<file path="src/rtl/cbus_rr_arbiter_pkg.sv">
// Shared types for the cbus round-robin arbiter: bus request/response
// structs, the arbiter FSM state encoding and an index wrap helper.
package cbus_rr_arbiter_pkg;

  typedef struct packed {
    logic        valid;
    logic        write;
    logic [31:0] addr;
    logic [31:0] wdata;
  } cbus_req_t;

  typedef struct packed {
    logic        ready;
    logic        last;
    logic [31:0] rdata;
  } cbus_resp_t;

  typedef enum logic {
    IDLE = 1'b0,
    BUSY = 1'b1
  } arb_state_t;

  // (base + off) modulo n, used for rotating priority and pointer advance
  function automatic int unsigned rr_wrap(input int unsigned base,
                                          input int unsigned off,
                                          input int unsigned n);
    return (base + off) % n;
  endfunction

endpackage

</file>
<file path="src/rtl/cbus_rr_arbiter_rr_select.sv">
// rr_select: combinational rotating-base priority encoder. Returns the
// first set bit of valid searching upward from base, wrapping at NUM_INPUTS-1.
module rr_select
  import cbus_rr_arbiter_pkg::*;
#(
  parameter int NUM_INPUTS = 2,
  parameter int IDX_W      = 1
) (
  input  logic [NUM_INPUTS-1:0] valid,
  input  logic [IDX_W-1:0]      base,
  output logic                  any,
  output logic [IDX_W-1:0]      idx
);

  // Scan offsets from farthest to nearest so the nearest valid one wins
  always_comb begin
    any = 1'b0;
    idx = '0;
    for (int unsigned k = NUM_INPUTS; k > 0; k--) begin
      for (int unsigned i = 0; i < NUM_INPUTS; i++) begin
        if (valid[i] && (i == rr_wrap(32'(base), k - 1, NUM_INPUTS))) begin
          any = 1'b1;
          idx = IDX_W'(i);
        end
      end
    end
  end

endmodule

</file>
<file path="src/rtl/cbus_rr_arbiter.sv">
// cbus_rr_arbiter: round-robin arbiter sharing one downstream cbus among
// NUM_INPUTS requesters. One transaction is outstanding at a time; the
// request is latched at grant and held until a ready+last response.
// Optional macro CBUS_ARB_BYPASS_EN adds a zero-latency grant path in IDLE.
module cbus_rr_arbiter
  import cbus_rr_arbiter_pkg::*;
#(
  parameter int NUM_INPUTS = 2,
  parameter int IDX_W      = (NUM_INPUTS > 1) ? $clog2(NUM_INPUTS) : 1
) (
  input  logic             clk,
  input  logic             reset,
  input  cbus_req_t        ireqs  [NUM_INPUTS],
  output cbus_resp_t       iresps [NUM_INPUTS],
  output cbus_req_t        oreq,
  input  cbus_resp_t       oresp,
  output logic             grant_valid,
  output logic [IDX_W-1:0] grant_idx
);

  arb_state_t              state;
  logic [IDX_W-1:0]        rr_ptr;
  logic [IDX_W-1:0]        lat_idx;
  cbus_req_t               lat_req;
  logic [NUM_INPUTS-1:0]   req_valid;
  logic                    sel_any;
  logic [IDX_W-1:0]        sel_idx;
  cbus_req_t               sel_req;
  logic                    done;

  function automatic logic [IDX_W-1:0] next_ptr(input logic [IDX_W-1:0] idx);
    return IDX_W'(rr_wrap(32'(idx), 1, NUM_INPUTS));
  endfunction

  assign done = oresp.ready & oresp.last;

  // Gather valid bits and mux out the currently selected request
  always_comb begin
    req_valid = '0;
    sel_req   = '0;
    for (int unsigned i = 0; i < NUM_INPUTS; i++) begin
      req_valid[i] = ireqs[i].valid;
      if (IDX_W'(i) == sel_idx) begin
        sel_req = ireqs[i];
      end
    end
  end

  rr_select #(
    .NUM_INPUTS(NUM_INPUTS),
    .IDX_W     (IDX_W)
  ) u_rr_select (
    .valid(req_valid),
    .base (rr_ptr),
    .any  (sel_any),
    .idx  (sel_idx)
  );

  // Arbiter FSM: grant in IDLE, hold the latched request until completion
  always_ff @(posedge clk) begin
    if (!reset) begin
      state   <= IDLE;
      rr_ptr  <= '0;
      lat_idx <= '0;
      lat_req <= '0;
    end else begin
      unique case (state)
        IDLE: begin
          if (sel_any) begin
`ifdef CBUS_ARB_BYPASS_EN
            // A transaction finished on the bypass path never enters BUSY
            if (done) begin
              rr_ptr <= next_ptr(sel_idx);
            end else begin
              state   <= BUSY;
              lat_req <= sel_req;
              lat_idx <= sel_idx;
            end
`else
            state   <= BUSY;
            lat_req <= sel_req;
            lat_idx <= sel_idx;
`endif
          end
        end
        BUSY: begin
          // Completion only returns to IDLE; re-arbitration waits a cycle.
          // lat_idx is cleared so it doubles as the idle grant_idx of 0.
          if (done) begin
            state   <= IDLE;
            rr_ptr  <= next_ptr(lat_idx);
            lat_idx <= '0;
            lat_req <= '0;
          end
        end
        default: state <= IDLE;
      endcase
    end
  end

  assign grant_valid = (state == BUSY);
  assign grant_idx   = lat_idx;

  // Downstream request and per-requester response routing
  always_comb begin
    oreq = '0;
    for (int unsigned i = 0; i < NUM_INPUTS; i++) begin
      iresps[i] = '0;
    end
    if (state == BUSY) begin
      oreq = lat_req;
      for (int unsigned i = 0; i < NUM_INPUTS; i++) begin
        if (IDX_W'(i) == lat_idx) begin
          iresps[i] = oresp;
        end
      end
    end
`ifdef CBUS_ARB_BYPASS_EN
    else if (sel_any) begin
      oreq = sel_req;
      for (int unsigned i = 0; i < NUM_INPUTS; i++) begin
        if (IDX_W'(i) == sel_idx) begin
          iresps[i] = oresp;
        end
      end
    end
`endif
  end

endmodule
</file>
<file path="config.mk">
export PLATFORM = ihp-sg13g2
export DESIGN_NAME = cbus_rr_arbiter
export DESIGN_NICKNAME = d
export VERILOG_FILES = /design/src/rtl/cbus_rr_arbiter_pkg.sv /design/src/rtl/cbus_rr_arbiter_rr_select.sv /design/src/rtl/cbus_rr_arbiter.sv
export SDC_FILE = /design/constraint.sdc
export NUM_CORES = 1
export LEC_CHECK = 0
export ABC_AREA = 0
export BUFFER_PORTS_ARGS = -buffer_cell sg13g2_buf_2
export CORE_UTILIZATION = 46
export DETAILED_ROUTE_END_ITERATION = 10
export GPL_TIMING_DRIVEN = 0
export PLACE_DENSITY = 0.92
export SLEW_MARGIN = 5
export SYNTH_ARGS = -nofsm -noshare
export SYNTH_HDL_FRONTEND = slang
export SYNTH_SLANG_ARGS = --single-unit
</file>
<file path="constraint.sdc">
create_clock -name clk -period 1.6 [get_ports clk]
set_clock_uncertainty 0.2 [all_clocks]
set_input_delay 0.32 -clock clk [delete_from_list [all_inputs] [get_ports clk]]
set_output_delay 0.32 -clock clk [all_outputs]
set_load 0.05 [all_outputs]
</file>
==> metrics, run 1 <==
CTS H-Tree Depth 4; predominant post-synthesis flop cell sg13g2_dfrbpq_1; #FFs+latches synth 69; clock sink total 69; synthesized instance count 459; post-synthesis share of cell area spent on xor and xnor gates 0; height of the die 156 um; detailed placer's ending HPWL 19800 um; hold buffers post-CTS 98; result of the run did not finish; Post-Place Cells 860; number of warnings reported in the yosys synthesis log 1; tool error message [ERROR DPL-0038] Utilization greater than 100%, impossible to legalize; biggest area contributors in the synthesized netlist sg13g2_dfrbpq_1 (50%), sg13g2_a22oi_1 (10%), sg13g2_and2_1 (9.4%), sg13g2_o21ai_1 (8.9%), sg13g2_nor2_1 (7.5%); count of unique library cells instantiated by Yosys 21; setup fix buffers added after clock tree synthesis 16; dominant combinational cell family by area after synthesis compound AO/OA/AOI/OAI gates; post-synthesis share of cell area spent on and, or, nand and nor gates 0.186; # rows 31; area share of the leading cell type in the synthesized netlist 0.501; Starting Density 0.478; Root Buffer Master sg13g2_buf_4; total CTS buffers 17; synth cell count leaders sg13g2_and2_1 (70), sg13g2_nor2_1 (70), sg13g2_dfrbpq_1 (69); multiplexer area fraction after synthesis 0; synthesized-area fraction occupied by ao, oa, aoi and oai cells 0.201; Yosys top cell by area sg13g2_dfrbpq_1; register area share after synthesis 0.501; Fail Step clock tree synthesis; routability-driven placement congestion ratio 0.610; mean cell area of the mapped netlist 14.7 um2; IO Count 304; maximum number of buffers from clock root to sink 2; cell area after synthesis 6750 um2; worst slack, placed -0.289 ns; CTS-repair resized insts 357; Die X 156 um; number of I/O port buffers 303
==> through the flow <==
stage | instance area [um2] | util
after detailed placement | 10200 | 0.723
after global placement | 9990 | 0.708
after floorplan | 7240 | -
==> logic make-up after synthesis <==
family | count (synthesis)
DFF | 69
and+or+nand+nor | 151
other | 1
buffers and inverters | 102
AOI/OAI and AO/OA | 136
==> inputs of run 2 (changes only) <==
- CORE_UTILIZATION: 46 -> 35
- PLACE_DENSITY: 0.92 -> unset
- PLACE_DENSITY_LB_ADDON: unset -> 0.15
==> metrics, run 2 <==
synthesized-area fraction occupied by ao, oa, aoi and oai cells 0.201; length of routed Metal4 wiring 1960 um; Die X 174 um; GR Util All Layers 0.129; upper clock frequency limit 601 MHz; worst hold path cell count 3; leak pwr 0.449 uW; multiplexer area fraction after synthesis 0; fin crit period 1.66 ns; number of antenna violations at the first check in global routing 0; via count of the first global-routing pass 5346; number of hold-slack violations in the final timing report 0; Yosys top cell by area sg13g2_dfrbpq_1; unrepaired setup endpoints after global routing true; CP max FO 8; register area share after synthesis 0.501; number of max-fanout violations in the final report 1; clock-pin slew on the worst setup and hold paths 0.03 ns; worst min-delay path category in2reg; Metal3 Wirelength 12400 um; detailed placer's ending HPWL 19000 um; Fill cells 607; maximum capacitance violations 0; Relative slew margins 0.915; # rows 36; nets@finish 1175; wire length of the first global-routing pass 43000 um; critical path depth in cells 6; maximum number of buffers from clock root to sink 2; number of buffers and inverters on the critical path 4; Overflow after GRT 0; layout overhead on the synthesized area 129%; biggest area contributors in the synthesized netlist sg13g2_dfrbpq_1 (50%), sg13g2_a22oi_1 (10%), sg13g2_and2_1 (9.4%), sg13g2_o21ai_1 (8.9%), sg13g2_nor2_1 (7.5%); count of unique library cells instantiated by Yosys 21; leading cell types in the layout, fill and taps excluded sg13g2_buf_2 (209), sg13g2_buf_8 (155), sg13g2_dlygate4sd3_1 (104), sg13g2_inv_1 (77), sg13g2_tiehi (69); Root Buffer Master sg13g2_buf_4; number of I/O port buffers 303; post-synthesis share of cell area spent on and, or, nand and nor gates 0.186; share of layout cells above drive strength 1 0.484; Most common cell on crit path sg13g2_buf_8; via count 5439; remaining routing DRC violations 0; Setup Viol. Count Final 60; synth cell count leaders sg13g2_and2_1 (70), sg13g2_nor2_1 (70), sg13g2_dfrbpq_1 (69); total CTS buffers 17; slowest library cell on the worst path sg13g2_dfrbpq_2; worst setup margin -0.0648 ns; slew at the pin closest to its max-slew limit 0.213 ns; total power 5210 uW; post-synthesis share of cell area spent on xor and xnor gates 0; dominant combinational cell family by area after synthesis compound AO/OA/AOI/OAI gates; worst voltage drop across the vdd grid 0.00808 V; count of antenna-violating nets left after detailed routing 0; routability-driven placement congestion ratio 0.634; area share of the leading cell type in the synthesized netlist 0.501; final period utilization 1.04; predominant post-synthesis flop cell sg13g2_dfrbpq_1; antenna cell count 0; mean cell area of the mapped netlist 14.7 um2; post-detailed-placement cell area 10200 um2; worst endpoint data arrival time 1.14 ns; clock sink total 69; worst endpoint required time 1.08 ns; Detailed Routing Iterations Pass 1 5; TritonCTS clock tree built; pwr dens 337 nW/um2; Largest delay share family, worst path buffers and inverters; IO Count 304; largest register by flop count lat_req; CP cell instances inv_4 -> nor2_2 -> buf_2 -> buf_8 -> and2_2 -> buf_8; height of the die 174 um; tap cell count 0; Setup crit end kind output port; type of element launching the critical path register; Core Region 18800 um2; #FFs+latches synth 69; peak per-stage delay on the critical path 0.21 ns; per-cell routed wire length 31.1 um; Detailed Route Iter0 Violations 403; cell area after synthesis 6750 um2; flip-flop count of the largest register after layout 66; commonest non-fill, non-tap cell in the layout sg13g2_buf_2; synthesized instance count 459; violations in the final reports max-fanout violations, negative setup slack; largest net degree at the start of global routing 17; Starting Density 0.359; wl on Metal2 17300 um; Max Slew Vio Count 0; Skew-Pair Late Insertion Delay 0.32 ns; CTS H-Tree Depth 4; type of the worst setup path reg2out; drt total wl 31600 um; depth of the worst register-to-register path 7; Final Instance Area 15400 um2; die footprint 30200 um2; number of warnings reported in the yosys synthesis log 1; result of the run complete, but fails checks; via/cell ratio 5.35; setup TNS -1.68 ns
[run 2: cell counts after synthesis]
Identical to the previous run, type by type.
[run 2: timing repair]
action                                  in CTS  in global routing
resized for setup                          353                101
endpoints found under the hold margin       57                  5
endpoints found under the setup margin     178                171
pin swaps                                   60                 19
setup buffers                               11                 11
hold buffers                                97                  7
[run 2: worst reg2reg max path: cells and delay by family, from the launching register on]
kind                   cells  stage delay [ns]
buffers and inverters      3             0.66
AOI/OAI and AO/OA          3             0.27
and+or+nand+nor            1             0.13
DFF                        1             0.20
[run 2: area by class of cell]
type                            count  area, um2  share of cell area
Clock buffer                       17        392              0.0254
Buffer                             34        611              0.0396
Tie cell                           69        501              0.0324
Timing Repair Buffer              462       7240               0.469
Inverter                           67        370              0.0240
Sequential cell                    69       3380               0.219
Multi-Input combinational cell    287       2880               0.187
Clock inverter                     11       59.9             0.00388
[run 2: final timing paths]
path | from | to | slack [ns]
max | grant_valid$_SDFF_PN0_ | iresps[49] | -0.06
min | ireqs[118] | lat_req[52]$_SDFFE_PN0P_ | 0.009
min reg2reg | lat_req[65]$_SDFFE_PN0P_ | lat_req[65]$_SDFFE_PN0P_ | 0.11
max reg2reg | grant_valid$_SDFF_PN0_ | lat_req[27]$_SDFFE_PN0P_ | 0
[run 2: metal layers]
metal	vias to the layer above	part of all wire	global-route usage
Metal5	-	0.00070	0
Metal4	6	0.062	0.00878
Metal3	262	0.39	0.176
Metal2	2570	0.55	0.353
Metal1	2601	-	-
[run 2: cell families after synthesis]
group | after synthesis
buffers and inverters | 102
AND/OR/NAND/NOR | 151
other | 1
AO/OA/AOI/OAI | 136
flip-flops | 69
[run 2: power breakdown]
part	switching, uW	total, uW	internal, uW
Clock	507	1280	772
Sequential	23.5	2510	2490
Combinational	673	1410	737
[run 2: stage by stage]
stage                     utilization  instances  setup slack (ns)  hold slack [ns]
after floorplan                     -        527           -0.0555           0.0740
after global placement          0.531        830           -0.0146           0.0918
after detailed placement        0.544        863            -0.293           0.0943
after CTS                       0.785        998           -0.0652         0.000563
after global routing            0.821       1016            -0.147          0.00272
final                           0.821       1016           -0.0648          0.00898
Note: power is estimated with default switching activity, not from simulation.
==> inputs of run 3 (changes only) <==
- CELL_PAD_IN_SITES_DETAIL_PLACEMENT: unset -> 0
- CELL_PAD_IN_SITES_GLOBAL_PLACEMENT: unset -> 1
- CORE_UTILIZATION: 35 -> 33
- SETUP_SLACK_MARGIN: unset -> 0.05
==> metrics, run 3 (synthesis results as in run 2) <==
Setup Viol. Count Final 66; start point of the worst hold path ireqs[30]; via count of the first global-routing pass 4899; setup TNS -1.33 ns; antenna cell count 0; layout overhead on the synthesized area 116%; CTS H-Tree Depth 4; worst min-delay path category in2reg; number of antenna violations at the first check in global routing 0; worst setup margin -0.0472 ns; TritonCTS clock tree built; IO Count 304; total CTS buffers 17; setup slack of the most critical reg-to-reg path 0.14 ns; number of buffers and inverters on the critical path 4; leading cell types in the layout, fill and taps excluded sg13g2_buf_2 (195), sg13g2_buf_8 (162), sg13g2_inv_1 (77), sg13g2_tiehi (69), sg13g2_dfrbpq_1 (68); flip-flop count of the largest register after layout 66; die footprint 31700 um2; unrepaired setup endpoints after global routing true; Root Buffer Master sg13g2_buf_8; tap cell count 0; Most common cell on crit path sg13g2_buf_8; depth of the worst register-to-register path 11; Reg2Reg Launch Point grant_valid$_SDFF_PN0_; via count 4612; Largest delay share family, worst path buffers and inverters; result of the run complete, but fails checks; commonest non-fill, non-tap cell in the layout sg13g2_buf_2; via/cell ratio 5.01; largest register by flop count lat_req; type of element launching the critical path register; remaining routing DRC violations 0; violations in the final reports max-fanout violations, negative setup slack; worst endpoint required time 1.08 ns; clock sink total 69; worst hold path cell count 3; routability-driven placement congestion ratio 0.588; Final Util 0.730; Hold Slack 0.0218 ns; Relative slew margins 0.923; leak pwr 0.547 uW; per-cell routed wire length 28.4 um; type of the worst setup path reg2out; worst voltage drop across the vdd grid 0.00791 V; pwr dens 408 nW/um2; peak per-stage delay on the critical path 0.19 ns; CP cell instances buf_8 -> and2_2 -> buf_2 -> buf_4 -> and2_1 -> buf_8; Core Region 19900 um2; fin crit period 1.65 ns; CP max FO 8; Detailed Route Iter0 Violations 274; worst slack, placed -0.444 ns; number of max-fanout violations in the final report 1; maximum capacitance violations 0; Setup crit end kind output port; Hold Path End lat_req[30]$_SDFFE_PN0P_; endpoint of the lowest-slack register-to-register path lat_req[5]$_SDFFE_PN0P_; slowest library cell on the worst path sg13g2_dfrbpq_2; number of I/O port buffers 303; nets@finish 1080; worst endpoint data arrival time 1.13 ns; number of hold-slack violations in the final timing report 0; count of antenna-violating nets left after detailed routing 0; largest net degree at the start of global routing 17; upper clock frequency limit 607 MHz; slew at the pin closest to its max-slew limit 0.192 ns; wire length of the first global-routing pass 37200 um; GR Util All Layers 0.108; Skew-Pair Late Insertion Delay 0.29 ns; total power 5940 uW; Starting Density 0.339; drt total wl 26100 um; final period utilization 1.03; clock-pin slew on the worst setup and hold paths 0.03 ns; Die X 178 um; Max Slew Vio Count 0; Overflow after GRT 0; # rows 37; share of layout cells above drive strength 1 0.539; detailed placer's ending HPWL 19200 um; maximum number of buffers from clock root to sink 2; Detailed Routing Iterations Pass 1 4; height of the die 178 um
-- run 3: layout make-up --
type / count / area (um2)
timing repair buffer: 367 / 5940
fill: 829 / 5390
sequential: 69 / 3380
multi-input combinational: 287 / 2890
clock buffer: 17 / 749
buffer: 34 / 648
tie: 69 / 501
inverter: 67 / 377
clock inverter: 11 / 59.9
-- run 3: worst reg2reg max path, delay by kind of cell, from the launching register on --
family / cells / stage delay [ns]
flops: 1 / 0.19
buf+inv: 7 / 0.58
compound gates: 2 / 0.12
simple gates: 2 / 0.23
-- run 3: through the flow --
stage | cell area [um2] | std cells
after floorplan | 7240 | 527
after global placement | 9990 | 830
after detailed placement | 10200 | 861
after CTS | 13900 | 902
after global routing | 14500 | 921
final | 14500 | 921
-- run 3: how the worst max path moves through the flow --
stage,start,to,slack (ns),cells after the start
after CTS,grant_valid$_SDFF_PN0_,iresps[56],-0.06,7
final,grant_valid$_SDFF_PN0_,iresps[31],-0.05,6
after floorplan,grant_valid$_SDFF_PN0_,oreq[25],-0.06,4
after detailed placement,grant_valid$_SDFF_PN0_,oreq[26],-0.44,8
after global placement,grant_valid$_SDFF_PN0_,oreq[33],-0.10,5
after global routing,grant_valid$_SDFF_PN0_,iresps[48],-0.12,7
-- run 3: per-layer routing --
metal	track usage	routed length (um)	vias to the layer above
Metal1	-	-	2419
Metal2	0.273	14200	2096
Metal3	0.164	11100	97
Metal4	0.00585	805	0
Metal5	0	0	-
-- run 3: where the power goes --
| part | total, uW | internal, uW | switching [uW] |
|---|---|---|---|
| Combinational | 1290 | 655 | 632 |
| Clock | 2140 | 1510 | 622 |
| Sequential | 2520 | 2490 | 21.0 |
-- run 3: timing repair --
item                                    CTS  global route
setup buffers                            11            14
pin swaps                                49            36
hold buffers                              3             2
gates resized for setup                 416            79
endpoints found under the hold margin     3             2
endpoints found under the setup margin  183           179
==> inputs of run 4 (changes only) <==
- RECOVER_POWER: unset -> 100
==> metrics, run 4 (synthesis results as in run 2) <==
number of max-fanout violations in the final report 1; IO Count 304; largest register by flop count lat_req; number of I/O port buffers 303; slowest library cell on the worst path sg13g2_dfrbpq_2; share of layout cells above drive strength 1 0.537; unrepaired setup endpoints after global routing true; length of routed Metal4 wiring 743 um; wl on Metal2 14300 um; via count 4605; maximum number of buffers from clock root to sink 2; layout overhead on the synthesized area 116%; routability-driven placement congestion ratio 0.588; antenna cell count 0; Core Region 19900 um2; violations in the final reports max-fanout violations, negative setup slack; endpoint of the lowest-slack register-to-register path lat_req[5]$_SDFFE_PN0P_; pwr dens 408 nW/um2; worst hold path cell count 3; flip-flop count of the largest register after layout 66; Overflow after GRT 0; wire length of the first global-routing pass 37200 um; CP cell instances buf_8 -> and2_2 -> buf_2 -> buf_4 -> and2_1 -> buf_8; height of the die 178 um; worst slack, placed -0.444 ns; Relative slew margins 0.923; nets@finish 1080; clock sink total 69; clock-pin slew on the worst setup and hold paths 0.03 ns; upper clock frequency limit 606 MHz; Detailed Routing Iterations Pass 1 4; CP max FO 8; number of hold-slack violations in the final timing report 0; Hold Path End lat_req[30]$_SDFFE_PN0P_; start point of the worst hold path ireqs[30]; CTS H-Tree Depth 4; via count of the first global-routing pass 4899; peak per-stage delay on the critical path 0.19 ns; leading cell types in the layout, fill and taps excluded sg13g2_buf_2 (194), sg13g2_buf_8 (162), sg13g2_inv_1 (77), sg13g2_tiehi (69), sg13g2_dfrbpq_1 (68); slew at the pin closest to its max-slew limit 0.192 ns; tap cell count 0; Die X 178 um; Metal3 Wirelength 11100 um; fin crit period 1.65 ns; maximum capacitance violations 0; Reg2Reg Launch Point grant_valid$_SDFF_PN0_; drt total wl 26100 um; non-filler instance count after layout 921; Setup crit end kind output port; worst endpoint data arrival time 1.13 ns; number of antenna violations at the first check in global routing 0; TritonCTS clock tree built; type of element launching the critical path register; Max Slew Vio Count 0; Most common cell on crit path sg13g2_buf_8; Skew-Pair Late Insertion Delay 0.29 ns; remaining routing DRC violations 0; # rows 37; result of the run complete, but fails checks; total CTS buffers 17; detailed placer's ending HPWL 19200 um; die footprint 31700 um2; worst min-delay path category in2reg; Detailed Route Iter0 Violations 274; worst endpoint required time 1.08 ns; worst setup margin -0.0488 ns; count of antenna-violating nets left after detailed routing 0; Post-Place Cells 861; commonest non-fill, non-tap cell in the layout sg13g2_buf_2; Starting Density 0.339; worst voltage drop across the vdd grid 0.00791 V; largest net degree at the start of global routing 17; Setup Viol. Count Final 66; Largest delay share family, worst path buffers and inverters; GR Util All Layers 0.108; leak pwr 0.547 uW; via/cell ratio 5.00; final period utilization 1.03; number of buffers and inverters on the critical path 4; depth of the worst register-to-register path 11; type of the worst setup path reg2out; per-cell routed wire length 28.4 um; setup slack of the most critical reg-to-reg path 0.14 ns; Root Buffer Master sg13g2_buf_8
[run 4: area by class of cell]
class | count | area [um2]
clock buffer | 17 | 749
tie | 69 | 501
timing repair buffer | 367 | 5940
fill | 829 | 5390
multi-input combinational | 287 | 2890
buffer | 34 | 648
sequential | 69 | 3380
inverter | 67 | 377
clock inverter | 11 | 59.9
[run 4: worst max-delay path by stage]
stage	from	end	slack, ns	cells past startpoint
global placement	grant_valid$_SDFF_PN0_	oreq[33]	-0.10	5
global route	grant_valid$_SDFF_PN0_	iresps[48]	-0.12	7
finish	grant_valid$_SDFF_PN0_	iresps[31]	-0.05	6
floorplan	grant_valid$_SDFF_PN0_	oreq[25]	-0.06	4
CTS	grant_valid$_SDFF_PN0_	iresps[56]	-0.06	7
detailed placement	grant_valid$_SDFF_PN0_	oreq[26]	-0.44	8
[run 4: tightest hold or removal path, delay by kind of cell]
kind | cells | cell delay [ns]
buffers and inverters | 1 | 0.05
AO/OA/AOI/OAI | 2 | 0.09
[run 4: per-stage QoR]
| stage | total power, uW | hold WS (ns) | TNS (ns) | area, um2 | utilization |
|---|---|---|---|---|---|
| 6_report | 5940 | 0.0218 | -1.34 | 14500 | 0.730 |
| 5_1_grt | 6140 | 0.00124 | -8.72 | 14500 | 0.730 |
| 4_1_cts | 5860 | 0.00239 | -3.13 | 13900 | 0.695 |
| 3_5_place_dp | 3350 | 0.0886 | -26.91 | 10200 | 0.512 |
| 3_3_place_gp | 3320 | 0.0908 | -2.49 | 9990 | 0.501 |
| 2_1_floorplan | 3000 | 0.0740 | -2.22 | 7240 | - |
[run 4: timing repair]
item	in CTS	in global routing
gates cloned	0	0
setup buffers	11	14
endpoints found under the setup margin	183	179
pin swaps	49	36
gates resized for setup	416	79
endpoints found under the hold margin	3	2
hold buffers	3	2
[run 4: report_power, final]
| part | switching, uW | internal, uW | total, uW |
|---|---|---|---|
| Combinational | 632 | 655 | 1290 |
| Clock | 622 | 1510 | 2140 |
| Sequential | 21.0 | 2490 | 2520 |
[run 4: layer usage]
metal,up-vias,part of all wire,global-route usage
Metal4,2,0.028,0.00585
Metal3,96,0.42,0.164
Metal5,-,0.0014,0
Metal1,2418,-,-
Metal2,2089,0.55,0.273
